[src/rtl/fifo4_reader_if.sv]
// Handshake bundle between fifo4_reader, its upstream FIFO and the downstream consumer.
interface fifo4_reader_if #(
    parameter int CNT_W = 8
);
    logic             enable;
    logic             fifo_empty;
    logic [3:0]       fifo_dout;
    logic             fifo_read;
    logic [3:0]       out_data;
    logic             out_valid;
    logic             out_ready;
    logic [CNT_W-1:0] count;
    logic             busy;

    modport slave (
        input  enable, fifo_empty, fifo_dout, out_ready,
        output fifo_read, out_data, out_valid, count, busy
    );

    modport master (
        output enable, fifo_empty, fifo_dout, out_ready,
        input  fifo_read, out_data, out_valid, count, busy
    );
endinterface

[src/rtl/fifo4_reader.sv]
// Pops 4-bit words from a one-cycle-latency FIFO into a two-entry skid buffer
// and presents them downstream with a valid/ready handshake.
module fifo4_reader #(
    parameter int CNT_W = 8
) (
    input  logic           clk,
    input  logic           clr,
    fifo4_reader_if.slave  bus
);

    typedef enum logic [1:0] {
        ST_IDLE = 2'd0,
        ST_POP  = 2'd1,
        ST_WAIT = 2'd2
    } state_t;

    state_t           state_q, state_d;
    logic [1:0]       occ_q, occ_d;
    logic [3:0]       head_q, head_d;
    logic [3:0]       skid_q, skid_d;
    logic [CNT_W-1:0] count_q, count_d;
    logic             fifo_read_q, fifo_read_d;
    logic             out_valid_q, out_valid_d;
    logic             busy_q, busy_d;

    logic             capture_s;
    logic             transfer_s;
    logic             issue_s;

    // State register
    always_ff @(posedge clk) begin
        if (clr) begin
            state_q <= ST_IDLE;
        end else begin
            state_q <= state_d;
        end
    end

    // Buffer update: the captured word always lands behind whatever survives this cycle's transfer
    always_comb begin
        capture_s  = (state_q == ST_WAIT);
        transfer_s = out_valid_q & bus.out_ready;
        head_d     = head_q;
        skid_d     = skid_q;
        occ_d      = occ_q;
        case ({capture_s, transfer_s})
            2'b10: begin
                if (occ_q == 2'd0) begin
                    head_d = bus.fifo_dout;
                    occ_d  = 2'd1;
                end else if (occ_q == 2'd1) begin
                    skid_d = bus.fifo_dout;
                    occ_d  = 2'd2;
                end else begin
                    occ_d  = occ_q;
                end
            end
            2'b01: begin
                head_d = skid_q;
                occ_d  = occ_q - 2'd1;
            end
            2'b11: begin
                if (occ_q == 2'd1) begin
                    head_d = bus.fifo_dout;
                end else begin
                    head_d = skid_q;
                    skid_d = bus.fifo_dout;
                end
            end
            default: begin
                occ_d = occ_q;
            end
        endcase
        count_d = count_q + {{(CNT_W-1){1'b0}}, transfer_s};
        issue_s = bus.enable & ~bus.fifo_empty & (occ_d < 2'd2);
    end

    // Next-state logic; fifo_empty and enable only matter when leaving IDLE or WAIT
    always_comb begin
        state_d = state_q;
        case (state_q)
            ST_IDLE: begin
                if (issue_s) begin
                    state_d = ST_POP;
                end else begin
                    state_d = ST_IDLE;
                end
            end
            ST_POP: begin
                state_d = ST_WAIT;
            end
            ST_WAIT: begin
                if (issue_s) begin
                    state_d = ST_POP;
                end else begin
                    state_d = ST_IDLE;
                end
            end
            default: begin
                state_d = ST_IDLE;
            end
        endcase
    end

    // Output decode, computed one cycle early so every output comes from a flop
    always_comb begin
        fifo_read_d = (state_d == ST_POP);
        out_valid_d = (occ_d != 2'd0);
        busy_d      = (state_d != ST_IDLE) | (occ_d != 2'd0);
    end

    // Datapath and output registers
    always_ff @(posedge clk) begin
        if (clr) begin
            occ_q       <= 2'd0;
            head_q      <= 4'h0;
            skid_q      <= 4'h0;
            count_q     <= {CNT_W{1'b0}};
            fifo_read_q <= 1'b0;
            out_valid_q <= 1'b0;
            busy_q      <= 1'b0;
        end else begin
            occ_q       <= occ_d;
            head_q      <= head_d;
            skid_q      <= skid_d;
            count_q     <= count_d;
            fifo_read_q <= fifo_read_d;
            out_valid_q <= out_valid_d;
            busy_q      <= busy_d;
        end
    end

    assign bus.fifo_read = fifo_read_q;
    assign bus.out_data  = head_q;
    assign bus.out_valid = out_valid_q;
    assign bus.count     = count_q;
    assign bus.busy      = busy_q;

endmodule
[src/flat_wrapper.sv]
// flat-port wrapper written by rule: the top's interface ports become plain ports
module fifo4_reader_flat 
#(
    parameter int CNT_W = 8
)
  (clk, clr, bus_enable, bus_fifo_empty, bus_fifo_dout, bus_out_ready, bus_fifo_read, bus_out_data, bus_out_valid, bus_count, bus_busy);
  fifo4_reader_if #(.CNT_W(CNT_W)) bus_i ();
  input  logic clk;
  input  logic clr;
  input wire logic [$bits(bus_i.enable)-1:0] bus_enable;
  input wire logic [$bits(bus_i.fifo_empty)-1:0] bus_fifo_empty;
  input wire logic [$bits(bus_i.fifo_dout)-1:0] bus_fifo_dout;
  input wire logic [$bits(bus_i.out_ready)-1:0] bus_out_ready;
  output wire logic [$bits(bus_i.fifo_read)-1:0] bus_fifo_read;
  output wire logic [$bits(bus_i.out_data)-1:0] bus_out_data;
  output wire logic [$bits(bus_i.out_valid)-1:0] bus_out_valid;
  output wire logic [$bits(bus_i.count)-1:0] bus_count;
  output wire logic [$bits(bus_i.busy)-1:0] bus_busy;
  assign bus_i.enable = bus_enable;
  assign bus_i.fifo_empty = bus_fifo_empty;
  assign bus_i.fifo_dout = bus_fifo_dout;
  assign bus_i.out_ready = bus_out_ready;
  assign bus_fifo_read = bus_i.fifo_read;
  assign bus_out_data = bus_i.out_data;
  assign bus_out_valid = bus_i.out_valid;
  assign bus_count = bus_i.count;
  assign bus_busy = bus_i.busy;
  fifo4_reader #(.CNT_W(CNT_W)) u_core (.clk(clk), .clr(clr), .bus(bus_i));
endmodule
[config.mk]
export PLATFORM = asap7
export DESIGN_NAME = fifo4_reader_flat
export DESIGN_NICKNAME = d
export VERILOG_FILES = /design/src/rtl/fifo4_reader_if.sv /design/src/rtl/fifo4_reader.sv /design/src/flat_wrapper.sv
export SDC_FILE = /design/constraint.sdc
export NUM_CORES = 1
export LEC_CHECK = 0
export ABC_AREA = 1
export BUFFER_PORTS_ARGS = -buffer_cell BUFx2_ASAP7_75t_R
export CAP_MARGIN = 20
export CORE_MARGIN = 1.2
export CORE_UTILIZATION = 42
export CORNER = TC
export CTS_CLUSTER_DIAMETER = 30
export DETAILED_ROUTE_END_ITERATION = 8
export PLACE_DENSITY = 0.64
export SETUP_SLACK_MARGIN = 20.0
export SYNTH_ARGS = -nofsm -noshare
export SYNTH_HDL_FRONTEND = slang
export SYNTH_SLANG_ARGS = --single-unit
[constraint.sdc]
# times in ps, capacitances in fF
create_clock -name clk -period 710 [get_ports clk]
set_input_delay 35.5 -clock clk [delete_from_list [all_inputs] [get_ports clk]]
set_output_delay 35.5 -clock clk [all_outputs]
set_load 5 [all_outputs]
Yosys cells after proc, flatten, opt, wreduce, memory -nomap -nowiden
Cells that the tools add are included.
- bits in registers: 23
- bits of input ports: 9
- output and inout bits: 15
- logic and storage cells: 46
- $add $sub $neg: 2
- $lt $le $gt $ge: 1
- equal/unequal tests: 10
- multiplexer cells: 11
- bitwise operators: 5
- reduce and logical (&&, ||, !) cells: 9
- operator list (operator ; count):
    two-way mux 4 bit ; 4
    case mux 4 bit (3 select lines) ; 1
    adder 8 x 1 -> 8 bit ; 1
    equality test 2 x 1 -> 1 bit, second input constant ; 4
    case mux 2 bit (2 select lines) ; 2
    case mux 4 bit (2 select lines) ; 1
    equality test 2 bit, second input constant ; 3
    nonzero test 2 bit ; 3
    zero test 2 bit ; 2
    two-way mux 2 bit ; 2
    inequality test 2 bit, second input constant ; 2
    bitwise AND 1 bit ; 3
    AND reduction 3 bit ; 1
    nonzero test 3 bit ; 1
    < comparator 2 bit, second input constant ; 1
    inequality test 2 x 1 -> 1 bit, second input constant ; 1
    AND reduction 2 bit ; 1
    OR reduction 2 bit ; 1
    subtractor 2 x 1 -> 2 bit, second input constant ; 1
    two-way mux 1 bit ; 1
    inverter 1 bit ; 1
    bitwise OR 1 bit ; 1

Logic depth before layout (Yosys ltp)
Gate-level depths: netlist of the first run.
- depth after elaboration: 10
- gate-level depth with buffers: 8
- gate-level depth less buffers: 7

Worst setup path after synthesis of the first run
OpenSTA, ideal clock, no wires.
- path kind: register to register
- from: register u_core.out_valid_q, in the netlist u_core.bus.out_valid
- to: register u_core.skid_q[3]
- library setup time: 20.4 ps
- arrival: 215.9 ps
- required time: 689.6 ps
- slack: 473.7 ps
- stages on the path, launching flop included: 7
- buffers on the path: 0
- period minus slack after synthesis: 236.3 ps
- cell sequence: DFFHQNx1 INVx5 NAND2x2 NOR2x2 AOI21x1 AOI21x1 NOR2x2
- word-level cells in the longest chain between the ends: 4
- elaborated cells on any way between the ends: 8
- classes of those cells: eq/ne: 4; mux: 1; bitwise: 1; reduce/logical: 2
- RTL lines (item ; line ; text):
    start, declared ; fifo4_reader.sv:23 ; logic out_valid_q, out_valid_d;
    start signal, assigned ; fifo4_reader.sv:128 ; out_valid_q <= out_valid_d;
    bitwise AND 1 bit * ; fifo4_reader.sv:42 ; transfer_s = out_valid_q & bus.out_ready;
    equality test 2 bit ; fifo4_reader.sv:46 ; case ({capture_s, transfer_s})
    inequality test 2 bit (no source line) / nonzero test 2 bit (equally long branches) ; - ;
    AND reduction 3 bit (no source line) ; - ;
    end signal, assigned ; fifo4_reader.sv:125 ; skid_q <= skid_d;
    end, declared ; fifo4_reader.sv:20 ; logic [3:0] skid_q, skid_d;
Every way passes the cells marked *; elsewhere a longest branch is shown, timed or not.
A chain may end at the register's enable or synchronous reset.

Worst setup path after layout of the first run
Ends and elaborated chain as after synthesis.

==> results.md, run 1 <==
Run status:
- The flow ran to the end, and the final reports show no timing, DRC or antenna violations.

GRT:
- The number of global-route vias before repair is roughly 1300.
- Entering global routing, the biggest net connects 16 pins.
- Across every metal layer, demand over resource in global routing totals 0.0506.
- The overall overflow remaining after global route is 0.
- The first global-routing pass estimated about 570 um of wire.

Layout:
- The area growth from synthesis to layout is 15.8%.
- Once layout is done, the placed cells without fillers occupy about 22 um^2.
- In the layout the commonest cells are INVx1_ASAP7_75t_R (28), BUFx2_ASAP7_75t_R (26), DFFHQNx1_ASAP7_75t_R (22).
- At the end of the flow, the number of nets in the layout was approximately 190.
- The fraction of final layout cells sized beyond drive strength 1 is 0.227.
- The antenna diode count is 0.
- The most frequent standard cell in the layout excluding fill and tap cells is INVx1_ASAP7_75t_R.

STA:
- The final count of hold timing violations is 0.
- Based on the critical path, the design can be clocked at up to 3.66 GHz.
- Setup repair after global routing left no endpoint under its margin.
- The clock skew is approximately 4.4 ps.
- The final period demand of the worst path is about 270 ps.
- The slew of the pin with the lowest slew margin is a little under 80 ps.
- The number of endpoints failing setup at the final stage is 0.
- In this run the tightest slew margin relative to its limit is 0.754.
- After routing, the total negative slack on setup checks comes to 0 ps.
- The final number of max-transition violations came to 0.
- In the finished design, the share of the clock period the worst path needs comes to 0.385.

Worst setup path:
- The worst setup path is captured at a flop.
- The slowest stage of the critical path belongs to the cell DFFHQNx1_ASAP7_75t_R.
- In this design, the stage delay of the slowest critical-path cell is approximately 80 ps.
- Along the worst path, the maximum fanout reaches 14.
- The signal on the critical path passes through INVx5 -> NAND2x2 -> NOR2x2 -> AOI21x1 -> INVx4 -> OAI21x1 -> NOR2x2.
- The arrival time at the worst endpoint is 323 ps.
- The register-to-register setup slack is between 400 and 500 ps.
- The path type of the worst setup path is flop to flop.
- STA classifies the critical path startpoint as a flop.
- Data on the critical path is required at its endpoint by approximately 760 ps.
- The most repeated library cell on the critical path is NOR2x2_ASAP7_75t_R.
- The worst register-to-register path has a depth of 7.
- The endpoint of the worst register-to-register path is u_core.skid_q[3]$_SDFFE_PP0P_.
- The critical path contains buffers and inverters numbering 2 combined.
- The launching point of the worst reg2reg path is u_core.bus.out_valid$_SDFF_PP0_.
- The top cell family by delay on the critical path is simple AND/OR/NAND/NOR gates.

Placed design:
- After detailed placement, the total cell area comes to 21.7 um^2.
- The HPWL after detailed placement is 258 um.
- Routability-driven placement finished with a final weighted congestion of roughly 0.49.
- The count of buffers from port buffering is 23.

Drt:
- The remaining routing DRC violations is 0.
- The post-detailed-route via-to-cell ratio is about 5.7.
- The count of TritonRoute iterations in the first routing pass is 2.
- Detailed routing inserted a total of about 1300 vias.
- After detailed routing, the total wire length is approximately 320 um.
- The violation count after the first detailed-routing iteration is 8.
- In this run the remaining antenna-violating nets after routing total 0.
- The mean routed wirelength per cell is between 1 and 1.5 um.

Min path:
- The start point of the worst min-delay path is bus_fifo_dout[2].
- The worst-case hold path end point is u_core.bus.out_data[2]$_SDFFE_PP0P_.
- The tightest min-delay check is of the primary input to flop type.
- The number of cells on the worst hold path is 3.

Synth:
- Synthesis handed over a netlist of between 150 and 200 instances.
- Sorting the synthesized cells by area gives the leading types as DFFHQNx1_ASAP7_75t_R (34%), AOI21x1_ASAP7_75t_R (9.8%), NAND2x1_ASAP7_75t_R (9.7%), OAI21x1_ASAP7_75t_R (6.7%), INVx1_ASAP7_75t_R (6.4%).
- The distinct cell type count of the synthesized netlist is 24.
- The share of synthesized area in the top cell type comes to 0.337.
- The mean instance size in the synthesized netlist is 0.120 um^2.
- The sequential cell area fraction in the yosys report is 0.337.
- The net count after synthesis is about 170.
- The post-synthesis register bit count is 22.
- The count of synthesis-stage warnings from yosys is 1.
- The largest area contributor in the synthesized netlist is DFFHQNx1_ASAP7_75t_R.
- The cell area after technology mapping is about 19 um^2.

Die:
- For this configuration, the core starts out at a cell density of 0.442.
- The area of the core region is about 43 um^2.
- From left edge to right edge, the die measures 9.13 um.
- After floorplanning, the core was divided into 24 placement rows.
- The die outline area is around 83 um^2.
- The I/O pin count is 24.
- The die is a little over 9 um tall.

CTS:
- The clock insertion delay at the later pin of the skew report is 49 ps.
- CTS placed an instance of BUFx2_ASAP7_75t_R at the clock tree root.
- The number of buffers inserted by post-CTS setup repair is 0.
- After clock tree synthesis, the clock-pin slew on the worst setup and hold paths is 42 ps.
- Hold repair after CTS inserted 0 buffers.
- The maximum clock insertion buffer count is 2.
- In this run the number of H-tree levels came out at 1.
- The CTS buffer count is 3.
- The clock drives 22 sinks.
- Post-CTS repair changed the size of 0 cells.
- TritonCTS built the clock tree.

Power:
- Power spread over the standard cell area amounts to around 5500 mW/mm^2.
- In this run the static leakage power is between 0.015 and 0.02 uW.
- VDD sags by at most around 0.0012 V.

Job:
- The tool flagged a number of max-cap violations equal to 0.
-- area by class of cell --
class | count | area (um^2)
inverters | 31 | 1.47
fillers | 234 | 21.0
multi-input cells | 101 | 10.8
well taps | 48 | 1.40
clock inverters | 1 | 0.0729
repair buffers | 23 | 1.68
flip-flops and latches | 22 | 6.42
clock buffers | 3 | 0.219
-- flip-flops by register name (all words and copies together) (netlist names) --
signal and count:
u_core.bus.count 8, u_core.bus.out_data 4, u_core.skid_q 4, u_core.occ_q 2
u_core.state_q 2, u_core.bus.busy 1, u_core.bus.out_valid 1
-- report_power, final --
group	total (uW)	internal, uW	switching, uW
Clock	17.1	5.00	12.1
Combinational	51.2	16.6	34.5
Sequential	52.7	46.6	6.08
-- synthesized netlist by cell type --
library cell	number
AND4x1_ASAP7_75t_R	1
OR2x2_ASAP7_75t_R	1
OR3x1_ASAP7_75t_R	4
AOI21x1_ASAP7_75t_R	16
NOR2x1_ASAP7_75t_R	14
OAI21x1_ASAP7_75t_R	11
NOR3x1_ASAP7_75t_R	1
XOR2x2_ASAP7_75t_R	1
AOI221x1_ASAP7_75t_R	3
AO21x1_ASAP7_75t_R	9
NOR2x2_ASAP7_75t_R	2
OA21x2_ASAP7_75t_R	3
DFFHQNx1_ASAP7_75t_R	22
INVx1_ASAP7_75t_R	28
BUFx6f_ASAP7_75t_R	1
INVx2_ASAP7_75t_R	1
AND3x1_ASAP7_75t_R	6
BUFx2_ASAP7_75t_R	3
AND2x2_ASAP7_75t_R	1
NAND3x1_ASAP7_75t_R	4
INVx5_ASAP7_75t_R	1
INVx4_ASAP7_75t_R	1
NAND2x2_ASAP7_75t_R	3
NAND2x1_ASAP7_75t_R	21
-- stage by stage --
step | worst slack (ps) | hold slack [ps] | utilization | instances | total power, uW
floorplan | 474 | 45.0 | - | 158 | 98.3
global placement | 448 | 66.6 | 0.505 | 225 | 106
detailed placement | 442 | 67.0 | 0.505 | 225 | 106
CTS | 436 | 9.39 | 0.512 | 229 | 122
global route | 424 | 10.1 | 0.512 | 229 | 126
finish | 437 | 8.85 | 0.512 | 229 | 121
-- how the worst max path moves through the flow --
stage / start / depth (start not counted) / slack [ps] / endpoint
floorplan: u_core.bus.out_valid$_SDFF_PP0_ / 6 / 474 / u_core.skid_q[3]$_SDFFE_PP0P_
global placement: u_core.bus.out_valid$_SDFF_PP0_ / 7 / 448 / u_core.bus.busy$_SDFF_PP0_
detailed placement: u_core.bus.out_valid$_SDFF_PP0_ / 6 / 442 / u_core.skid_q[3]$_SDFFE_PP0P_
CTS: u_core.bus.out_valid$_SDFF_PP0_ / 7 / 436 / u_core.skid_q[3]$_SDFFE_PP0P_
global route: u_core.bus.out_valid$_SDFF_PP0_ / 7 / 424 / u_core.skid_q[3]$_SDFFE_PP0P_
finish: u_core.bus.out_valid$_SDFF_PP0_ / 7 / 437 / u_core.skid_q[3]$_SDFFE_PP0P_
-- cell families after synthesis --
group           synth area share
flops                      0.337
buf+inv                   0.0966
compound gates             0.255
simple gates               0.302
xor+xnor                 0.00844
-- layer usage --
metal / vias to the layer above / wire, um / GRT usage
M4: 16 / 18 / 0.0124
M7: - / 0 / 0
M1: 549 / - / -
M3: 45 / 156 / 0.100
M5: 0 / 11 / 0.0168
M2: 685 / 136 / 0.115
M6: 0 / 0 / 0
-- tightest hold or removal path: stages --
cell	delay (ps)
BUFx2_ASAP7_75t_R	19
AOI221x1_ASAP7_75t_R	14
AOI21x1_ASAP7_75t_R	10
(Power assumes the default switching activity.)
==> run 2: changes to the inputs <==
==> constraint.sdc (replaced) <==
# times in ps, capacitances in fF
create_clock -name clk -period 260 [get_ports clk]
set_input_delay 13 -clock clk [delete_from_list [all_inputs] [get_ports clk]]
set_output_delay 13 -clock clk [all_outputs]
set_load 5 [all_outputs]
==> results.md, run 2 (same netlist as run 1, synthesis figures left out) <==
STA:
- The maximum achievable frequency is 4.28 GHz (+17%).
- The period utilization came to 0.898 (+0.513).
- The final number of max-transition violations is 0 (unchanged).
- The final total negative setup slack was 0 ps (unchanged).
- The worst-case headroom to the max-slew limit is 0.774 (+0.0199).
- The final period demand of the worst path was 233 ps (-40.0 ps).
- The final count of hold timing violations was 0 (unchanged).
- The clock skew is 4.72 ps (+0.297 ps).
- Setup repair after global routing left no endpoint under its margin.
- The slew of the pin with the lowest slew margin came to 72.4 ps (-6.36 ps).
- The number of endpoints failing setup at the final stage is 0 (unchanged).
- The worst hold margin is 4.32 ps (-4.52 ps).

CTS:
- The CTS clock-pin slew for the worst setup and hold paths is 40 ps (-2 ps).
- The number of clock sinks seen by CTS came to 22 (unchanged).
- The maximum clock insertion buffer count is 2 (unchanged).
- The cell sitting at the root of the clock tree is a BUFx2_ASAP7_75t_R.
- TritonCTS built the clock tree.
- The number of levels the H-tree was split into came to 1 (unchanged).
- The clock insertion delay at the later pin of the skew report came to 49 ps (about the same).
- The CTS buffer count is 3 (unchanged).

Layout:
- The fill cell instance count of the final layout is 240 (+2.6%).
- The flip-flop count of the largest register, all copies and words added came to 8 (unchanged).
- The fraction of final layout cells sized beyond drive strength 1 is 0.308 (+0.0816).
- The library cells used most frequently in the layout, excluding fill and tap cells, are BUFx2_ASAP7_75t_R (35), INVx1_ASAP7_75t_R (28), DFFHQNx1_ASAP7_75t_R (21).
- The final standard cell area without fillers is 23.6 um^2 (+7.1%).
- The most frequent standard cell in the layout excluding fill and tap cells is BUFx2_ASAP7_75t_R.
- The area growth from synthesis to layout is 24.0%.
- The net count reported at finish was 208 (+8.9%).
- The final design utilization is 0.548 (+0.0362).
- The antenna diode count came to 0 (unchanged).

Worst setup path:
- The register-to-register setup slack came to 27 ps (-410 ps).
- The path type of the worst setup path is flop to flop.
- The stage delay of the slowest cell on the critical path is 77 ps (-4 ps).
- The required time reported for the critical path endpoint is 294 ps (-465 ps).
- The buffering stage count on the worst path with inverters included is 2 (unchanged).
- On the critical path the largest part of the delay comes from flip-flops.
- The signal on the critical path passes through INVx5 -> NAND2x2 -> AND3x1 -> AOI21x1 -> INVx4 -> NAND2x1 -> AOI21x1.
- The arrival time at the worst endpoint is 268 ps (-55 ps).
- The kind of start point of the critical path is a flop.
- The critical path's slowest cell is DFFHQNx2_ASAP7_75t_R.
- The kind of capture point of the worst setup path is a flop.
- The largest driver fanout on the critical path is 6 (-8).
- The most repeated library cell on the critical path is AOI21x1_ASAP7_75t_R.

Drt:
- The post-detailed-route via-to-cell ratio came to 5.59 (-1.1%).
- The count of vias placed by the detailed router is 1376 (+6.3%).
- The sum of M4 wire segment lengths after detailed routing is 18 um (unchanged).
- The highest routed metal layer is M5.
- The routed length on M2 is 137 um (+0.74%).
- The total length of routed wires is 326 um (+0.93%).
- The mean routed wirelength per cell is 1.33 um (-6.0%).
- The remaining routing DRC violations is 0 (unchanged).
- The routed length on M3 is 158 um (+1.3%).
- The violation count after the first detailed-routing iteration is 26 (+18).
- The count of TritonRoute iterations in the first routing pass is 2 (unchanged).
- The remaining number of nets flagged by the antenna check after routing is 0 (unchanged).

Die:
- The initial core utilization is 0.442 (unchanged).
- The die outline area was 83.3 um^2 (unchanged).
- The vertical die dimension is 9.13 um (unchanged).
- The chip width is 9.13 um (unchanged).
- The I/O pin count was 24 (unchanged).
- The cell row count is 24 (unchanged).
- The area of the core region came to 43.0 um^2 (unchanged).

Placed design:
- The final weighted congestion in routability-driven placement is 0.485 (-0.59%).
- The count of buffers from port buffering was 23 (unchanged).
- The placement-stage cell area is 22.0 um^2 (+1.2%).
- The post-DP HPWL is 256 um (-1.0%).

Power:
- The power density over the cells is 14900 mW/mm^2 (+170%).
- The reported leakage power is 0.0203 uW (+12%).
- The total power of the final layout came to 351 uW (+190%).
- The peak supply drop is 0.00321 V (+170%).

GRT:
- The global-route wire length before repair is 552 um (-3.3%).
- The maximum number of pins on one net before global-route repair was 13 (-3).
- The number of global-route vias before repair came to 1296 (+0.31%).
- The global routing usage summed across all routing layers is 0.0485 (-0.00209).
- The overall overflow remaining after global route was 0 (unchanged).

Job:
- The max-cap check violation count is 0 (unchanged).

Min path:
- The classification of the worst-slack hold path is primary input to flop.

Run status:
- The flow ran to the end, and the final reports show no timing, DRC or antenna violations.
==> run 2: timing repair <==
action,in CTS,in global routing
setup buffers,1,4
setup endpoints to repair,4,7
hold endpoints to repair,10,1
gates resized for setup,1,3
hold buffers,8,1
pin swaps,2,5
==> run 2: worst register-to-register path, stage delays in order, from the launching register on <==
cell and delay, ps:
DFFHQNx2_ASAP7_75t_R 77, INVx5_ASAP7_75t_R 12, NAND2x2_ASAP7_75t_R 22, AND3x1_ASAP7_75t_R 34, AOI21x1_ASAP7_75t_R 27, INVx4_ASAP7_75t_R 20, NAND2x1_ASAP7_75t_R 14, AOI21x1_ASAP7_75t_R 13
==> run 2: layout make-up <==
cell class              instances  area, um^2  area share
multi-input cells             101        10.9       0.461
flip-flops and latches         22        6.43       0.273
repair buffers                 40        3.06       0.130
inverters                      31        1.47      0.0625
well taps                      48        1.40      0.0594
clock buffers                   4       0.335      0.0142
==> run 2: worst paths after layout <==
path	start	to	cells after the start
worst max-delay path	u_core.bus.out_valid$_SDFF_PP0_	u_core.skid_q[1]$_SDFFE_PP0P_	7
worst min-delay path	bus_fifo_dout[0]	u_core.bus.out_data[0]$_SDFFE_PP0P_	4
worst max register to register	u_core.bus.out_valid$_SDFF_PP0_	u_core.skid_q[1]$_SDFFE_PP0P_	7
worst min register to register	u_core.bus.out_data[0]$_SDFFE_PP0P_	u_core.bus.out_data[0]$_SDFFE_PP0P_	2
==> run 2: metal layers <==
| layer | up-vias | global-route usage |
|---|---|---|
| M7 | - | 0 |
| M6 | 0 | 0 |
| M5 | 0 | 0.0153 |
| M4 | 16 | 0.0157 |
| M3 | 51 | 0.0959 |
| M2 | 726 | 0.108 |
| M1 | 583 | - |
==> run 2: metrics by stage <==
step	setup WS, ps	instances
after floorplan	23.7	158
after global placement	25.7	228
after detailed placement	21.1	228
after CTS	20.6	241
after global routing	19.7	246
final	26.5	246
==> run 2: power by group <==
group	switching, uW	internal [uW]
Clock	31.4	19.0
Combinational	98.6	57.7
Sequential	16.7	128
Total	147	205
==> run 3: changes to the inputs <==
--- a/config.mk
+++ b/config.mk
@@ -8,6 +8,7 @@
 export ABC_AREA = 1
 export BUFFER_PORTS_ARGS = -buffer_cell BUFx2_ASAP7_75t_R
 export CAP_MARGIN = 20
+export CORE_ASPECT_RATIO = 1.4
 export CORE_MARGIN = 1.2
 export CORE_UTILIZATION = 42
 export CORNER = TC
==> results.md, run 3 (same netlist as run 1, synthesis figures left out) <==
Run status:
- The flow ran to the end, and the final reports show no timing, DRC or antenna violations.

Layout:
- The post-synthesis to final-layout area growth is 24.1% (about the same).
- The most frequent standard cell in the layout excluding fill and tap cells is BUFx2_ASAP7_75t_R.
- The fraction of final layout cells sized beyond drive strength 1 is 0.301 (-0.00706).
- The final standard cell area without fillers came to 23.6 um^2 (about the same).
- In the layout the commonest cells are BUFx2_ASAP7_75t_R (33), INVx1_ASAP7_75t_R (28), NAND2x1_ASAP7_75t_R (21).
- The final design utilization was 0.556 (+0.00787).
- The antenna diode count was 0 (unchanged).
- The flip-flop count of the largest register, all copies and words added is 8 (unchanged).
- The net count reported at finish came to 206 (-0.96%).

CTS:
- The number of clock sinks seen by CTS is 22 (unchanged).
- The maximum clock insertion buffer count came to 2 (unchanged).
- The clock insertion delay at the later pin of the skew report is 49 ps (about the same).
- The buffer type at the clock tree root is BUFx2_ASAP7_75t_R.
- The number of levels the H-tree was split into is 1 (unchanged).
- The CTS buffer count is 3 (unchanged).
- The TritonCTS clock tree is done.
- The CTS clock-pin slew for the worst setup and hold paths is 39 ps (about the same).

Min path:
- The number of cells on the worst hold path is 4 (unchanged).
- The tightest min-delay check is of the primary input to flop type.

STA:
- Setup repair after global routing left no endpoint under its margin.
- The maximum achievable frequency is 4.31 GHz (+0.55%).
- The number of endpoints failing setup at the final stage was 0 (unchanged).
- The slew of the pin with the lowest slew margin is 76.8 ps (+4.39 ps).
- The final number of max-transition violations is 0 (unchanged).
- The worst-case headroom to the max-slew limit is 0.760 (-0.0137).
- The final count of hold timing violations is 0 (unchanged).
- The clock skew was 3.91 ps (-0.815 ps).
- The final total negative setup slack is 0 ps (unchanged).
- The period utilization came to 0.893 (-0.00494).
- The final period demand of the worst path was 232 ps (-1.28 ps).
- The post-layout worst setup margin is 27.8 ps (+1.28 ps).

GRT:
- The maximum number of pins on one net before global-route repair is 16 (+3).
- The number of global-route vias before repair is 1371 (+5.8%).
- The global routing usage summed across all routing layers was 0.0500 (+0.00147).
- The global-route wire length before repair came to 563 um (+2.0%).
- The overall overflow remaining after global route is 0 (unchanged).

Worst setup path:
- The logic depth of the worst register-to-register path came to 7 (unchanged).
- The kind of capture point of the worst setup path is a flop.
- The path type of the worst setup path is flop to flop.
- The required time reported for the critical path endpoint is 294 ps (about the same).
- The arrival time at the worst endpoint is 266 ps (about the same).
- The largest driver fanout on the critical path is 7 (+1).
- The worst setup path is launched from a flop.

Drt:
- The routed length on M3 is 171 um (+8.2%).
- The remaining routing DRC violations came to 0 (unchanged).
- The sum of M4 wire segment lengths after detailed routing is 17 um (-5.6%).
- The remaining number of nets flagged by the antenna check after routing is 0 (unchanged).
- The post-detailed-route via-to-cell ratio is 5.29 (-5.5%).
- The mean routed wirelength per cell is 1.31 um (-1.5%).
- The count of vias placed by the detailed router is 1332 (-3.2%).
- The violation count after the first detailed-routing iteration was 34 (+31%).
- The total length of routed wires was 329 um (+0.92%).
- The count of TritonRoute iterations in the first routing pass was 2 (unchanged).
- The routed length on M2 is 132 um (-3.6%).

Die:
- The initial core utilization is 0.448 (+0.00607).
- The vertical die dimension is 10.4 um (+13%).
- The die outline area is 83.8 um^2 (+0.54%).
- The cell row count came to 28 (+17%).
- The I/O pin count is 24 (unchanged).
- The area of the core region came to 42.5 um^2 (-1.4%).
- The chip width is 8.09 um (-11%).

Placed design:
- The post-DP HPWL is 259 um (+1.4%).
- The placement-stage cell area is 22.2 um^2 (+1.1%).
- The count of buffers from port buffering is 23 (unchanged).
- The placement-stage worst setup slack was 21.6 ps (+0.491 ps).
- The final weighted congestion in routability-driven placement came to 0.462 (-4.8%).

Power:
- The peak supply drop is 0.00665 V (+110%).
- The power density over the cells was 14900 mW/mm^2 (-0.36%).
- The reported leakage power is 0.0201 uW (-1.1%).

Job:
- The max-cap check violation count is 0 (unchanged).
[run 3: cell count changes in the layout (fill, tap and decap cells not counted), sizes merged]
cell	delta
BUF	-2
[run 3: metrics by stage]
step                total power [uW]  hold slack (ps)  instances
floorplan                        268             22.5        158
finish                           350             1.41        252
detailed placement               293             46.6        236
global route                     364            0.605        252
CTS                              343            0.330        247
global placement                 292             45.4        236
[run 3: power breakdown]
part,internal (uW),total [uW],leakage [uW],switching [uW]
clock network,19.0,50.4,0.000341,31.5
registers,129,145,0.00498,16.0
logic,56.7,155,0.0147,98.7
total,204,350,0.0201,146
[run 3: final timing paths]
kind,from,end,slack [ps]
worst min register to register,u_core.bus.out_data[0]$_SDFFE_PP0P_,u_core.bus.out_data[0]$_SDFFE_PP0P_,64
worst min-delay path,bus_fifo_dout[3],u_core.bus.out_data[3]$_SDFFE_PP0P_,1
worst max register to register,u_core.bus.out_valid$_SDFF_PP0_,u_core.skid_q[0]$_SDFFE_PP0P_,28
worst max-delay path,u_core.bus.out_valid$_SDFF_PP0_,u_core.skid_q[0]$_SDFFE_PP0P_,28
[run 3: routing by layer]
metal  share of wire  vias up  global-route usage
M1                 -      579                   -
M5             0.024        0              0.0165
M3              0.52       48               0.107
M6                 0        0                   0
M4             0.052       14              0.0144
M2              0.40      691               0.103
M7                 0        -                   0
[run 3: timing repair]
action,in CTS,in global routing
setup endpoints to repair,4,4
resized for setup,1,2
hold endpoints to repair,9,0
gates cloned,0,0
pin swaps,0,3
hold buffers,7,0
setup buffers,0,5
[run 3: final cells by class]
type / instances / area, um^2
Fill cell: 234 / 18.9
Multi-Input combinational cell: 101 / 10.8
Sequential cell: 22 / 6.44
Timing Repair Buffer: 38 / 2.89
Tap cell: 56 / 1.63
Inverter: 31 / 1.47
Clock buffer: 4 / 0.335
[run 3: worst max-delay path, stage by stage, from the launching register on]
cell and delay (ps):
DFFHQNx2_ASAP7_75t_R 77, INVx5_ASAP7_75t_R 12, NAND2x2_ASAP7_75t_R 23, AND3x1_ASAP7_75t_R 32
AOI21x1_ASAP7_75t_R 26, INVx4_ASAP7_75t_R 20, NAND2x1_ASAP7_75t_R 12, AOI21x1_ASAP7_75t_R 13
